## src/rtl/uart_rx_cfg.sv

```systemverilog
// Configurable UART receiver with oversampled, majority-voted bit recovery.
// The frame format and baud divider are captured at the start edge and held for the whole frame.
module uart_rx_cfg #(
    parameter int unsigned OVS   = 16,
    parameter int unsigned DIV_W = 16
) (
    input  logic             Clk,
    input  logic             Rst_n,
    input  logic [DIV_W-1:0] Baud_Div,
    input  logic [1:0]       Data_Bits,
    input  logic [1:0]       Parity_Mode,
    input  logic             Stop2,
    input  logic             Rs232_Rx,
    output logic [7:0]       Rx_Byte,
    output logic             Rx_Done,
    output logic             Parity_Err,
    output logic             Frame_Err,
    output logic             Busy
);

    localparam int unsigned TW = $clog2(OVS);

    localparam logic [TW-1:0] SampA    = TW'(OVS / 2 - 1);
    localparam logic [TW-1:0] SampB    = TW'(OVS / 2);
    localparam logic [TW-1:0] SampC    = TW'(OVS / 2 + 1);
    localparam logic [TW-1:0] TickLast = TW'(OVS - 1);

    localparam logic [2:0] StIdle     = 3'd0;
    localparam logic [2:0] StStart    = 3'd1;
    localparam logic [2:0] StData     = 3'd2;
    localparam logic [2:0] StParity   = 3'd3;
    localparam logic [2:0] StStop     = 3'd4;
    localparam logic [2:0] StWaitHigh = 3'd5;

    // Synchroniser and edge detection
    logic [1:0]       sync_q;
    logic             rx_s;
    logic             rx_prev_q;
    logic [2:0]       sync_vld_q;

    // Frame state
    logic [2:0]       state_q, state_d;
    logic [DIV_W-1:0] baud_q, baud_d;
    logic [DIV_W-1:0] div_cnt_q, div_cnt_d;
    logic [1:0]       data_bits_q, data_bits_d;
    logic [1:0]       par_mode_q, par_mode_d;
    logic             stop2_q, stop2_d;
    logic [TW-1:0]    tick_cnt_q, tick_cnt_d;
    logic             samp_a_q, samp_a_d;
    logic             samp_b_q, samp_b_d;
    logic [2:0]       bit_idx_q, bit_idx_d;
    logic             stop_idx_q, stop_idx_d;
    logic [7:0]       data_q, data_d;
    logic             par_acc_q, par_acc_d;
    logic             perr_q, perr_d;
    logic             ferr_q, ferr_d;

    // Registered outputs
    logic [7:0]       rx_byte_q, rx_byte_d;
    logic             done_q, done_d;
    logic             parity_err_q, parity_err_d;
    logic             frame_err_q, frame_err_d;

    // Decode helpers
    logic             active;
    logic             tick;
    logic             start_det;
    logic             maj_evt;
    logic             end_evt;
    logic             maj;
    logic             last_data;
    logic             par_en;
    logic             final_stop;

    assign rx_s = sync_q[1];

    // sync_vld_q marks when rx_prev_q holds a genuine line sample rather than a reset value,
    // so a line held low through reset release is never mistaken for a start edge.
    always_ff @(posedge Clk or negedge Rst_n) begin
        if (!Rst_n) begin
            sync_q     <= 2'b11;
            rx_prev_q  <= 1'b1;
            sync_vld_q <= 3'b000;
        end else begin
            sync_q     <= {sync_q[0], Rs232_Rx};
            rx_prev_q  <= rx_s;
            sync_vld_q <= {sync_vld_q[1:0], 1'b1};
        end
    end

    assign active     = (state_q == StStart) || (state_q == StData) ||
                        (state_q == StParity) || (state_q == StStop);
    assign tick       = active && (div_cnt_q == baud_q);
    assign start_det  = (state_q == StIdle) && sync_vld_q[2] && rx_prev_q && !rx_s;
    assign maj_evt    = tick && (tick_cnt_q == SampC);
    assign end_evt    = tick && (tick_cnt_q == TickLast);
    assign maj        = (samp_a_q & samp_b_q) | (samp_a_q & rx_s) | (samp_b_q & rx_s);
    assign last_data  = (bit_idx_q == {1'b1, data_bits_q});
    assign par_en     = (par_mode_q == 2'b01) || (par_mode_q == 2'b10);
    assign final_stop = !stop2_q || stop_idx_q;

    always_comb begin
        state_d      = state_q;
        baud_d       = baud_q;
        div_cnt_d    = div_cnt_q;
        data_bits_d  = data_bits_q;
        par_mode_d   = par_mode_q;
        stop2_d      = stop2_q;
        tick_cnt_d   = tick_cnt_q;
        samp_a_d     = samp_a_q;
        samp_b_d     = samp_b_q;
        bit_idx_d    = bit_idx_q;
        stop_idx_d   = stop_idx_q;
        data_d       = data_q;
        par_acc_d    = par_acc_q;
        perr_d       = perr_q;
        ferr_d       = ferr_q;
        rx_byte_d    = rx_byte_q;
        done_d       = 1'b0;
        parity_err_d = parity_err_q;
        frame_err_d  = frame_err_q;

        if (tick) begin
            div_cnt_d  = '0;
            tick_cnt_d = (tick_cnt_q == TickLast) ? '0 : tick_cnt_q + TW'(1);
        end else if (active) begin
            div_cnt_d = div_cnt_q + DIV_W'(1);
        end

        if (tick && (tick_cnt_q == SampA)) begin
            samp_a_d = rx_s;
        end
        if (tick && (tick_cnt_q == SampB)) begin
            samp_b_d = rx_s;
        end

        case (state_q)
            StIdle: begin
                if (start_det) begin
                    baud_d      = Baud_Div;
                    data_bits_d = Data_Bits;
                    par_mode_d  = Parity_Mode;
                    stop2_d     = Stop2;
                    div_cnt_d   = '0;
                    tick_cnt_d  = '0;
                    bit_idx_d   = '0;
                    stop_idx_d  = 1'b0;
                    data_d      = '0;
                    par_acc_d   = 1'b0;
                    perr_d      = 1'b0;
                    ferr_d      = 1'b0;
                    state_d     = StStart;
                end
            end
            StStart: begin
                if (maj_evt && maj) begin
                    state_d = StIdle;
                end else if (end_evt) begin
                    state_d = StData;
                end
            end
            StData: begin
                if (maj_evt) begin
                    data_d[bit_idx_q] = maj;
                    par_acc_d         = par_acc_q ^ maj;
                end
                if (end_evt) begin
                    if (last_data) begin
                        state_d = par_en ? StParity : StStop;
                    end else begin
                        bit_idx_d = bit_idx_q + 3'd1;
                    end
                end
            end
            StParity: begin
                // Odd mode expects the overall XOR to be 1, even mode expects 0.
                if (maj_evt) begin
                    perr_d = par_acc_q ^ maj ^ (par_mode_q == 2'b01);
                end
                if (end_evt) begin
                    state_d = StStop;
                end
            end
            StStop: begin
                if (maj_evt) begin
                    if (!maj) begin
                        ferr_d = 1'b1;
                    end
                    if (final_stop) begin
                        done_d       = 1'b1;
                        rx_byte_d    = data_q;
                        parity_err_d = perr_q;
                        frame_err_d  = ferr_q | !maj;
                        // Leaving mid-bit lets a start edge in the second half of the stop bit count.
                        state_d      = rx_s ? StIdle : StWaitHigh;
                    end
                end else if (end_evt) begin
                    stop_idx_d = 1'b1;
                end
            end
            StWaitHigh: begin
                if (rx_s) begin
                    state_d = StIdle;
                end
            end
            default: begin
                state_d = StIdle;
            end
        endcase
    end

    always_ff @(posedge Clk or negedge Rst_n) begin
        if (!Rst_n) begin
            state_q      <= StIdle;
            baud_q       <= '0;
            div_cnt_q    <= '0;
            data_bits_q  <= '0;
            par_mode_q   <= '0;
            stop2_q      <= 1'b0;
            tick_cnt_q   <= '0;
            samp_a_q     <= 1'b0;
            samp_b_q     <= 1'b0;
            bit_idx_q    <= '0;
            stop_idx_q   <= 1'b0;
            data_q       <= '0;
            par_acc_q    <= 1'b0;
            perr_q       <= 1'b0;
            ferr_q       <= 1'b0;
            rx_byte_q    <= '0;
            done_q       <= 1'b0;
            parity_err_q <= 1'b0;
            frame_err_q  <= 1'b0;
        end else begin
            state_q      <= state_d;
            baud_q       <= baud_d;
            div_cnt_q    <= div_cnt_d;
            data_bits_q  <= data_bits_d;
            par_mode_q   <= par_mode_d;
            stop2_q      <= stop2_d;
            tick_cnt_q   <= tick_cnt_d;
            samp_a_q     <= samp_a_d;
            samp_b_q     <= samp_b_d;
            bit_idx_q    <= bit_idx_d;
            stop_idx_q   <= stop_idx_d;
            data_q       <= data_d;
            par_acc_q    <= par_acc_d;
            perr_q       <= perr_d;
            ferr_q       <= ferr_d;
            rx_byte_q    <= rx_byte_d;
            done_q       <= done_d;
            parity_err_q <= parity_err_d;
            frame_err_q  <= frame_err_d;
        end
    end

    assign Rx_Byte    = rx_byte_q;
    assign Rx_Done    = done_q;
    assign Parity_Err = parity_err_q;
    assign Frame_Err  = frame_err_q;
    assign Busy       = (state_q != StIdle);

endmodule
```

## config.mk

```make
export PLATFORM = ihp-sg13g2
export DESIGN_NAME = uart_rx_cfg
export DESIGN_NICKNAME = d
export VERILOG_FILES = /design/src/rtl/uart_rx_cfg.sv
export SDC_FILE = /design/constraint.sdc
export NUM_CORES = 1
export LEC_CHECK = 0
export BUFFER_PORTS_ARGS = -buffer_cell sg13g2_buf_2
export CAP_MARGIN = 30
export CORE_AREA = 20 20 180 167
export DETAILED_ROUTE_END_ITERATION = 10
export DIE_AREA = 0 0 200 187
export PLACE_DENSITY = 0.58
export SYNTH_ARGS = -nofsm -noshare
export SYNTH_HDL_FRONTEND = slang
export SYNTH_SLANG_ARGS = --single-unit
```

## constraint.sdc

```tcl
create_clock -name Clk -period 1.5 [get_ports Clk]
set_input_delay 0 -clock Clk [delete_from_list [all_inputs] [get_ports Clk]]
set_output_delay 0 -clock Clk [all_outputs]
set_load 0.01 [all_outputs]
```

## ihp-sg13g2_excerpts/config.mk

```make
# Some lines of ihp-sg13g2/config.mk
# A value set with ?= is a default, which the design's own settings replace.
export DONT_USE_CELLS += \
sg13g2_lgcp_1 \
sg13g2_sighold \
sg13g2_slgcp_1 \
sg13g2_dfrbp_2
export MIN_ROUTING_LAYER    ?= Metal2
export MAX_ROUTING_LAYER    ?= Metal5
```

## ihp-sg13g2_excerpts/tech.lef

```lef
# Some lines of ihp-sg13g2/lef/sg13g2_tech.lef
LAYER Metal1
  TYPE ROUTING ;
  DIRECTION HORIZONTAL ;
  PITCH 0.42 ;
  WIDTH 0.16 ;
END Metal1
LAYER Metal2
  TYPE ROUTING ;
  DIRECTION VERTICAL ;
  PITCH 0.48 ;
  WIDTH 0.20 ;
END Metal2
LAYER Metal3
  TYPE ROUTING ;
  DIRECTION HORIZONTAL ;
  PITCH 0.42 ;
  WIDTH 0.20 ;
END Metal3
LAYER Metal4
  TYPE ROUTING ;
  DIRECTION VERTICAL ;
  PITCH 0.48 ;
  WIDTH 0.20 ;
END Metal4
LAYER Metal5
  TYPE ROUTING ;
  DIRECTION HORIZONTAL ;
  PITCH 0.42 ;
  WIDTH 0.20 ;
END Metal5
# Some lines of ihp-sg13g2/lef/sg13g2_stdcell.lef
SITE CoreSite
  CLASS CORE ;
  SIZE 0.48 BY 3.78 ;
END CoreSite
```

## ihp-sg13g2_excerpts/setRC.tcl

```tcl
# Some lines of ihp-sg13g2/setRC.tcl
# kohm/um and pF/um, for estimates until the routed wires are extracted.
set_layer_rc -layer Metal2 -resistance 2.53519E-03 -capacitance 1.69121E-04
set_layer_rc -layer Metal3 -resistance 1.54329E-03 -capacitance 1.82832E-04
set_layer_rc -layer Metal4 -resistance 6.31424E-04 -capacitance 1.66454E-04
set_layer_rc -layer Metal5 -resistance 6.84051E-04 -capacitance 8.57431E-05
set_wire_rc -signal -resistance 2.07259E-03 -capacitance 1.73072E-04
set_wire_rc -clock -resistance 2.48603E-03 -capacitance 1.44812E-04
```

## ihp-sg13g2_excerpts/cells.lib

```liberty
/* Parts of the Liberty data used for synthesis and timing (excerpt, values as in the source).
   Cells: for some kinds of gate, the type with the most total area after synthesis. It also covers
   part of the worst setup path after layout. Delay tables are given for some arcs of that path, cut
   to the rows and columns near its slews and loads. Where several tables fit an arc's edges, the
   slowest sets its delay; tables that set no delay on this path are left out. The other tables are
   samples, cut to their first index points. Everything else is left out. */
/* ihp-sg13g2/lib/sg13g2_stdcell_typ_1p20V_25C.lib */
library (sg13g2_stdcell_typ_1p20V_25C) {
  delay_model : table_lookup;
  capacitive_load_unit (1,pf);
  leakage_power_unit : "1pW";
  time_unit : "1ns";
  voltage_unit : "1V";
  nom_temperature : 25;
  nom_voltage : 1.2;
  operating_conditions (sg13g2_stdcell_typ_1p20V_25C) {
    process : 1;
    temperature : 25;
    voltage : 1.2;
  }
  power_lut_template (POWER_7x7ds1) {
    variable_1 : input_transition_time;
    variable_2 : total_output_net_capacitance;
  }
  lu_table_template (TIMING_DELAY_7x7ds1) {
    variable_1 : input_net_transition;
    variable_2 : total_output_net_capacitance;
  }
  power_lut_template (passive_POWER_7x1ds1) {
    variable_1 : input_transition_time;
  }
  cell (sg13g2_and3_1) {
    area : 12.7008;
    pin (X) {
      direction : "output";
      function : "(A*B*C)";
      timing () {
        related_pin : "B";
        timing_sense : positive_unate;
        timing_type : combinational;
        cell_rise (TIMING_DELAY_7x7ds1) {
          index_1 ("0.0966, 0.174");
          index_2 ("0.001, 0.0234");
          values ( \
            "0.129781, 0.205969", \
            "0.152556, 0.230409" \
          );
        }
      }
    }
    pin (A) {
      direction : "input";
      capacitance : 0.00253572;
    }
    pin (B) {
      direction : "input";
      capacitance : 0.00251441;
    }
    pin (C) {
      direction : "input";
      capacitance : 0.00252248;
    }
  }
  cell (sg13g2_buf_2) {
    area : 9.072;
    pin (X) {
      direction : "output";
      function : "A";
      timing () {
        related_pin : "A";
        timing_sense : positive_unate;
        timing_type : combinational;
        cell_rise (TIMING_DELAY_7x7ds1) {
          index_1 ("0.0966, 0.174, 0.3294");
          index_2 ("0.001, 0.0468");
          values ( \
            "0.0935084, 0.164723", \
            "0.117733, 0.190429", \
            "0.152792, 0.229717" \
          );
        }
      }
    }
    pin (A) {
      direction : "input";
      capacitance : 0.00261926;
    }
  }
  cell (sg13g2_dfrbpq_1) {
    area : 48.9888;
    cell_leakage_power : 510.516;
    pin (Q) {
      direction : "output";
      function : "IQ";
      timing () {
        related_pin : "CLK";
        timing_sense : non_unate;
        timing_type : rising_edge;
        cell_fall (TIMING_DELAY_7x7ds1) {
          index_1 ("0.0186, 0.0966");
          index_2 ("0.001, 0.0234");
          values ( \
            "0.154285, 0.209118", \
            "0.191894, 0.246853" \
          );
        }
      }
    }
    pin (CLK) {
      direction : "input";
      capacitance : 0.00276968;
      internal_power () {
        rise_power (passive_POWER_7x1ds1) {
          index_1 ("0.0186, 0.0966, 0.174");
          values ( \
            "0.0110468, 0.0106605, 0.0106869" \
          );
        }
      }
    }
    pin (D) {
      direction : "input";
      capacitance : 0.00141962;
    }
    pin (RESET_B) {
      direction : "input";
      capacitance : 0.00508666;
    }
    ff (IQ,IQN) {
      clear : "RESET_B'";
      clocked_on : "CLK";
      next_state : "D";
    }
  }
  cell (sg13g2_mux2_1) {
    area : 18.144;
    cell_leakage_power : 246.339;
    pin (X) {
      direction : "output";
      function : "(!S*A0)+(S*A1)";
      timing () {
        related_pin : "S";
        timing_sense : negative_unate;
        timing_type : combinational;
        when : "(A0 * !A1)";
        cell_fall (TIMING_DELAY_7x7ds1) {
          index_1 ("0.0186, 0.0966");
          index_2 ("0.001, 0.0234");
          values ( \
            "0.138607, 0.204684", \
            "0.171992, 0.237997" \
          );
        }
      }
      internal_power () {
        related_pin : "S";
        rise_power (POWER_7x7ds1) {
          index_1 ("0.0186, 0.0966, 0.174");
          index_2 ("0.001, 0.0234, 0.039");
          values ( \
            "0.00907677, 0.00945737, 0.00948487", \
            "0.00898543, 0.00934673, 0.00940513", \
            "0.00895423, 0.00924473, 0.00930633" \
          );
        }
      }
    }
    pin (A0) {
      direction : "input";
      capacitance : 0.00278055;
    }
    pin (A1) {
      direction : "input";
      capacitance : 0.00288461;
    }
    pin (S) {
      direction : "input";
      capacitance : 0.00505031;
    }
  }
  cell (sg13g2_nand4_1) {
    area : 10.8864;
    pin (Y) {
      direction : "output";
      function : "!(A*B*C*D)";
      timing () {
        related_pin : "B";
        timing_sense : negative_unate;
        timing_type : combinational;
        cell_fall (TIMING_DELAY_7x7ds1) {
          index_1 ("0.0186, 0.0966");
          index_2 ("0.001, 0.0234");
          values ( \
            "0.0712232, 0.249198", \
            "0.0971045, 0.281225" \
          );
        }
      }
    }
    pin (A) {
      direction : "input";
      capacitance : 0.00287103;
    }
    pin (B) {
      direction : "input";
      capacitance : 0.00301034;
    }
    pin (C) {
      direction : "input";
      capacitance : 0.00302907;
    }
    pin (D) {
      direction : "input";
      capacitance : 0.00299934;
    }
  }
  cell (sg13g2_nor2_1) {
    area : 7.2576;
    cell_leakage_power : 82.9235;
    pin (Y) {
      direction : "output";
      function : "!(A+B)";
    }
    pin (A) {
      direction : "input";
      capacitance : 0.00304068;
    }
    pin (B) {
      direction : "input";
      capacitance : 0.00291906;
    }
  }
  cell (sg13g2_nor3_2) {
    area : 16.3296;
    pin (Y) {
      direction : "output";
      function : "!(A+B+C)";
      timing () {
        related_pin : "B";
        timing_sense : negative_unate;
        timing_type : combinational;
        cell_rise (TIMING_DELAY_7x7ds1) {
          index_1 ("0.0966, 0.174, 0.3294");
          index_2 ("0.001, 0.0468, 0.078");
          values ( \
            "0.0892436, 0.298488, 0.43628", \
            "0.103805, 0.324675, 0.46273", \
            "0.121817, 0.374676, 0.516109" \
          );
        }
      }
    }
    pin (A) {
      direction : "input";
      capacitance : 0.00575969;
    }
    pin (B) {
      direction : "input";
      capacitance : 0.0057518;
    }
    pin (C) {
      direction : "input";
      capacitance : 0.00557185;
    }
  }
  cell (sg13g2_o21ai_1) {
    area : 9.072;
    cell_leakage_power : 126.64;
    pin (Y) {
      direction : "output";
      function : "!((A1+A2)*B1)";
    }
    pin (A1) {
      direction : "input";
      capacitance : 0.00337155;
    }
    pin (A2) {
      direction : "input";
      capacitance : 0.0033406;
    }
    pin (B1) {
      direction : "input";
      capacitance : 0.00320963;
    }
  }
  cell (sg13g2_xor2_1) {
    area : 14.5152;
    cell_leakage_power : 184.817;
    pin (X) {
      direction : "output";
      function : "(A^B)";
    }
    pin (A) {
      direction : "input";
      capacitance : 0.00574527;
    }
    pin (B) {
      direction : "input";
      capacitance : 0.00513561;
    }
  }
}
```

# Use of the excerpt's cells after synthesis
synth_cells_by_type:
  columns: ["lib_cell", "n", "area_um2"]
  rows:
  - ["dfrbpq_1", 78, 3821.1]
  - ["mux2_1", 34, 616.9]
  - ["xor2_1", 23, 333.8]
  - ["o21ai_1", 34, 308.4]
  - ["nor2_1", 35, 254.0]
  - ["nand4_1", 11, 119.8]
  - ["buf_2", 3, 27.2]
  - ["and3_1", 2, 25.4]
  - ["nor3_2", 1, 16.3]
  - ["types not in the excerpt (23)", 133, 1279.1]
  - ["all cells", 354, 6802.1]

# Cell delays on the worst setup path of the routed design
# Loads are pin plus wire capacitance. Wire resistance can move a delay away from a plain table lookup.
layout_launch:
  path_kind: "register to register"
  launch_clk_at_ns: 0.2877
layout_arcs:
  columns: ["lib_cell", "arc", "edges", "input_wire_delay_ns", "input_slew_ns", "output_load_pF", "arc_delay_ns", "out_arrival_ns"]
  rows:
  - ["dfrbpq_1", "CLK -> Q", "rise -> fall", 0.0000, 0.0267, 0.0113, 0.1834, 0.4712]
  - ["xor2_1", "A -> X", "fall -> fall", 0.0001, 0.0432, 0.0070, 0.1132, 0.5845]
  - ["nor4_2", "A -> Y", "fall -> rise", 0.0000, 0.0642, 0.0122, 0.1934, 0.7780]
  - ["and3_1", "B -> X", "rise -> rise", 0.0002, 0.1606, 0.0070, 0.1692, 0.9474]
  - ["nand4_1", "B -> Y", "rise -> fall", 0.0000, 0.0486, 0.0123, 0.1718, 1.1193]
  - ["nor3_2", "B -> Y", "fall -> rise", 0.0002, 0.1745, 0.0206, 0.1984, 1.3178]
  - ["buf_2", "A -> X", "rise -> rise", 0.0003, 0.1718, 0.0227, 0.1512, 1.4694]
  - ["mux2_1", "S -> X", "rise -> fall", 0.0004, 0.0601, 0.0022, 0.1598, 1.6296]
layout_path_end:
  arrival_ns: 1.6297
  required_ns: 1.6732
  path_slack_ns: 0.0436

==> results_tabular.tex <==
\begin{tabular}{lr}
\hline
Metric & Value \\
\hline
\multicolumn{2}{l}{\textbf{Pwr}} \\
\quad Sequential cell fraction of total power & 49.9\% \\
\quad IR Drop Worst-Case VDD & 0.0115 V \\
\quad Clock network power share & 31.4\% \\
\quad Internal Dissipation & 5.69 mW \\
\quad Switching part of the total & 21.0\% \\
\quad Power density of the placed cells & 820 nW/um2 \\
\quad Logic pwr share & 18.8\% \\
\quad Leakage & 944 nW \\
\quad Switching component of the power & 1.51 mW \\
\multicolumn{2}{l}{\textbf{Placement}} \\
\quad Routability-driven placement congestion ratio & 0.471 \\
\quad Final HPWL DP & 8.46 mm \\
\quad IO buf count & 35 \\
\quad Post-Place Setup Slack & -124 ps \\
\multicolumn{2}{l}{\textbf{Critical path}} \\
\quad R2R depth & 7 \\
\quad Crit Path Class & reg2reg \\
\quad Worst-path fanout max & 3 \\
\quad WP data arrival & 1630 ps \\
\quad Critical path startpoint category & register \\
\quad Data required time at the worst endpoint & 1670 ps \\
\quad Critical path endpoint category & register \\
\multicolumn{2}{l}{\textbf{Global routing}} \\
\quad Overall global routing resource usage & 4.31\% \\
\quad Largest net degree at the start of global routing & 17 \\
\quad Wire length of the first global-routing pass & 18.5 mm \\
\quad Via count of the first global-routing pass & 3002 \\
\quad Antenna violations before repair & 0 \\
\quad Sum of overflow across all layers after global routing & 0 \\
\multicolumn{2}{l}{\textbf{Drt}} \\
\quad Total routed wire length on the Metal2 layer & 6.22 mm \\
\quad Count of nets left with antenna violations after detail routing & 0 \\
\quad Post-DR vias/cell & 5.74 \\
\quad Detailed Route Iter0 Violations & 130 \\
\quad WL final & 11.4 mm \\
\quad Routed wire length on Metal3 & 5.02 mm \\
\quad DRC violation count after routing & 0 \\
\quad Per-cell routed wire length & 23.2 um \\
\quad Total length of routed Metal4 wires & 141 um \\
\quad Via Count & 2812 \\
\quad First-pass iteration count of the detailed router & 4 \\
\multicolumn{2}{l}{\textbf{Min path}} \\
\quad Hold/Removal Path Class & in2reg \\
\quad Hold depth & 3 \\
\multicolumn{2}{l}{\textbf{STA}} \\
\quad Hold Violations, Final & 0 \\
\quad Max-slew violation count & 0 \\
\quad Largest clock skew in the final design & 8.05 ps \\
\quad Slew at the pin closest to its max-slew limit & 237 ps \\
\quad Setup WS post-layout & 43.6 ps \\
\quad Highest achievable clock rate & 687 MHz \\
\quad Hold WS & 188 ps \\
\quad Number of max-fanout violations in the final report & 1 \\
\quad Clock period minus worst slack & 1460 ps \\
\quad Slew headroom & 90.5\% \\
\quad Final-report setup violation count & 0 \\
\quad Share of the cycle needed by the critical path after routing & 97.1\% \\
\quad RSZ-0062 raised after global routing & true \\
\multicolumn{2}{l}{\textbf{CTS}} \\
\quad Cts bufs inserted & 17 \\
\quad H-tree levels & 4 \\
\quad Sink count of the clock tree & 78 \\
\quad Buffer levels on the longest clock path & 2 \\
\quad CTS clock-pin slew for the worst setup and hold paths & 30 ps \\
\quad Cell chosen for the clock root & buf\_8 \\
\quad CTS tree & done \\
\quad Clock insertion delay at the later pin of the skew report & 290 ps \\
\multicolumn{2}{l}{\textbf{Layout}} \\
\quad Number of nets in the finished design & 514 \\
\quad Multi-input combinational cell area & 2830 um2 \\
\quad Fraction of layout cells with a size suffix above 1 & 17.1\% \\
\quad Commonest non-fill, non-tap cell in the layout & dfrbpq\_1 \\
\quad Layout fillers & 1425 \\
\quad Relative area change from synthesis to final layout & 29.1\% \\
\quad Antenna cells & 0 \\
\quad Register area & 3820 um2 \\
\quad Commonest non-fill, non-tap cells in the layout & dfrbpq\_1, buf\_1, buf\_2 \\
\multicolumn{2}{l}{\textbf{Logic synthesis}} \\
\quad Post-Synthesis Mean Instance Area & 19.2 um2 \\
\quad Sequential-to-total area share from yosys stat & 56.2\% \\
\quad Number of synthesized register bits & 78 \\
\quad Synth warnings & 1 \\
\quad XOR/XNOR Fraction of Synth Area & 8.54\% \\
\quad Most area-hungry cell type in the Yosys netlist & dfrbpq\_1 \\
\quad Cells taking the most area after synthesis & dfrbpq\_1, mux2\_1, xor2\_1 \\
\quad Synthesized-area fraction occupied by ao, oa, aoi and oai cells & 6.13\% \\
\quad Number of distinct standard cells referenced by the synthesized netlist & 32 \\
\quad Combined area of all synthesized cells & 6800 um2 \\
\quad Fraction of synthesized cell area taken by the top area cell type & 56.2\% \\
\quad Combinational family with the most area after synthesis & simple AND/OR/NAND/NOR gates \\
\quad Synth Net Count & 378 \\
\quad Dominant register cell in the synthesized netlist & dfrbpq\_1 \\
\quad Proportion of synthesized area in mux cells & 9.36\% \\
\quad Instance count of the mapped netlist & 354 \\
\quad Synthesized-area fraction occupied by and/or/nand/nor cells & 16.4\% \\
\multicolumn{2}{l}{\textbf{Die}} \\
\quad Starting density of the core & 29.6\% \\
\quad Die width & 200 um \\
\quad Number of cell rows & 38 \\
\quad Vert. Die Dim & 187 um \\
\quad Tap Cells & 0 \\
\quad Placeable Area & 23000 um2 \\
\quad Die area & 37400 um2 \\
\quad I/O Pins & 36 \\
\multicolumn{2}{l}{\textbf{Run status}} \\
\quad Violated checks & fanout limit \\
\quad Run status & finished with violations \\
\multicolumn{2}{l}{\textbf{Flow run}} \\
\quad Max-Cap Viols & 0 \\
\hline
\end{tabular}
==> per-layer routing <==
| layer | global-route usage [%] | share of wire (%) |
|---|---|---|
| Metal5 | 0 | 0 |
| Metal2 | 10.8 | 55 |
| Metal4 | 0 | 1.2 |
| Metal3 | 6.91 | 44 |
==> path summary, 6_finish.rpt <==
path                                from       endpoint  slack (ps)
min reg2reg                sync_vld_q[1]  sync_vld_q[2]         190
max in group asynchronous          Rst_n     baud_q[11]         680
min                             Rs232_Rx      sync_q[0]         190
min in group asynchronous          Rst_n     Rx_Byte[4]         330
max reg2reg                div_cnt_q[10]     Rx_Byte[3]          40
max                        div_cnt_q[10]     Rx_Byte[3]          40
==> synth_stat cells, types with 4 or more instances <==
cell and count:
and2_1 14, nand3_1 9, buf_1 9, nor4_1 4, mux2_1 34, xnor2_1 17
or2_1 4, nand2_1 29, nor3_1 4, nor2_1 35, inv_1 13, nand4_1 11
a21oi_1 8, nor2b_1 5, dfrbpq_1 78, xor2_1 23, o21ai_1 34
==> sequential cells by signal, indices dropped and copies added, names as in the netlist <==
register / cells
Frame_Err: 1
Parity_Err: 1
Rx_Byte: 8
Rx_Done: 1
baud_q: 16
bit_idx_q: 3
data_bits_q: 2
data_q: 8
div_cnt_q: 16
ferr_q: 1
par_acc_q: 1
par_mode_q: 2
perr_q: 1
rx_prev_q: 1
samp_a_q: 1
samp_b_q: 1
state_q: 3
stop2_q: 1
stop_idx_q: 1
sync_q: 2
sync_vld_q: 3
tick_cnt_q: 4
==> cell type report <==
type | count | share of cell area (%)
Sequential cell | 78 | 43.5
Multi-Input combinational cell | 248 | 32.2
Timing Repair Buffer | 131 | 14.7
Clock buffer | 17 | 8.53
Inverter | 13 | 0.806
Clock inverter | 2 | 0.124
Tie cell | 1 | 0.0826
==> worst max-delay path, stage by stage (launching register included) <==
cell and delay (ps):
dfrbpq_1 180, xor2_1 110, nor4_2 190, and3_1 170
nand4_1 170, nor3_2 200, buf_2 150, mux2_1 160
==> logic make-up after synthesis <==
logic type      Yosys count
simple gates            128
flops                    78
compound gates           45
xor+xnor                 40
mux                      35
buf+inv                  27
other cells               1
==> power groups by stage <==
stage	registers, mW	logic [mW]	clock network, mW
after floorplan	3.58	0.956	0
after global placement	3.61	1.22	0
after detailed placement	3.62	1.23	0
after CTS	3.59	1.30	2.31
after global routing	3.63	1.49	2.38
final	3.59	1.35	2.26
==> through the flow <==
stage	TNS (ps)	cells	util (%)	cell area (um2)	total power, mW
2_1_floorplan	0	354	-	6800	4.54
3_3_place_gp	-329	435	32.4	7430	4.83
3_5_place_dp	-1070	435	32.4	7430	4.85
4_1_cts	0	477	37.4	8590	7.21
5_1_grt	-826	490	38.3	8780	7.51
6_report	0	490	38.3	8780	7.20
==> timing repair <==
action                                 in CTS  in global routing
setup buffers                               0                 13
hold buffers                               23                  0
pin swaps                                   0                 22
endpoints found under the hold margin      25                  0
gates resized for setup                     3                 19
setup endpoints to repair                  17                 34
(Power assumes the default switching activity.)
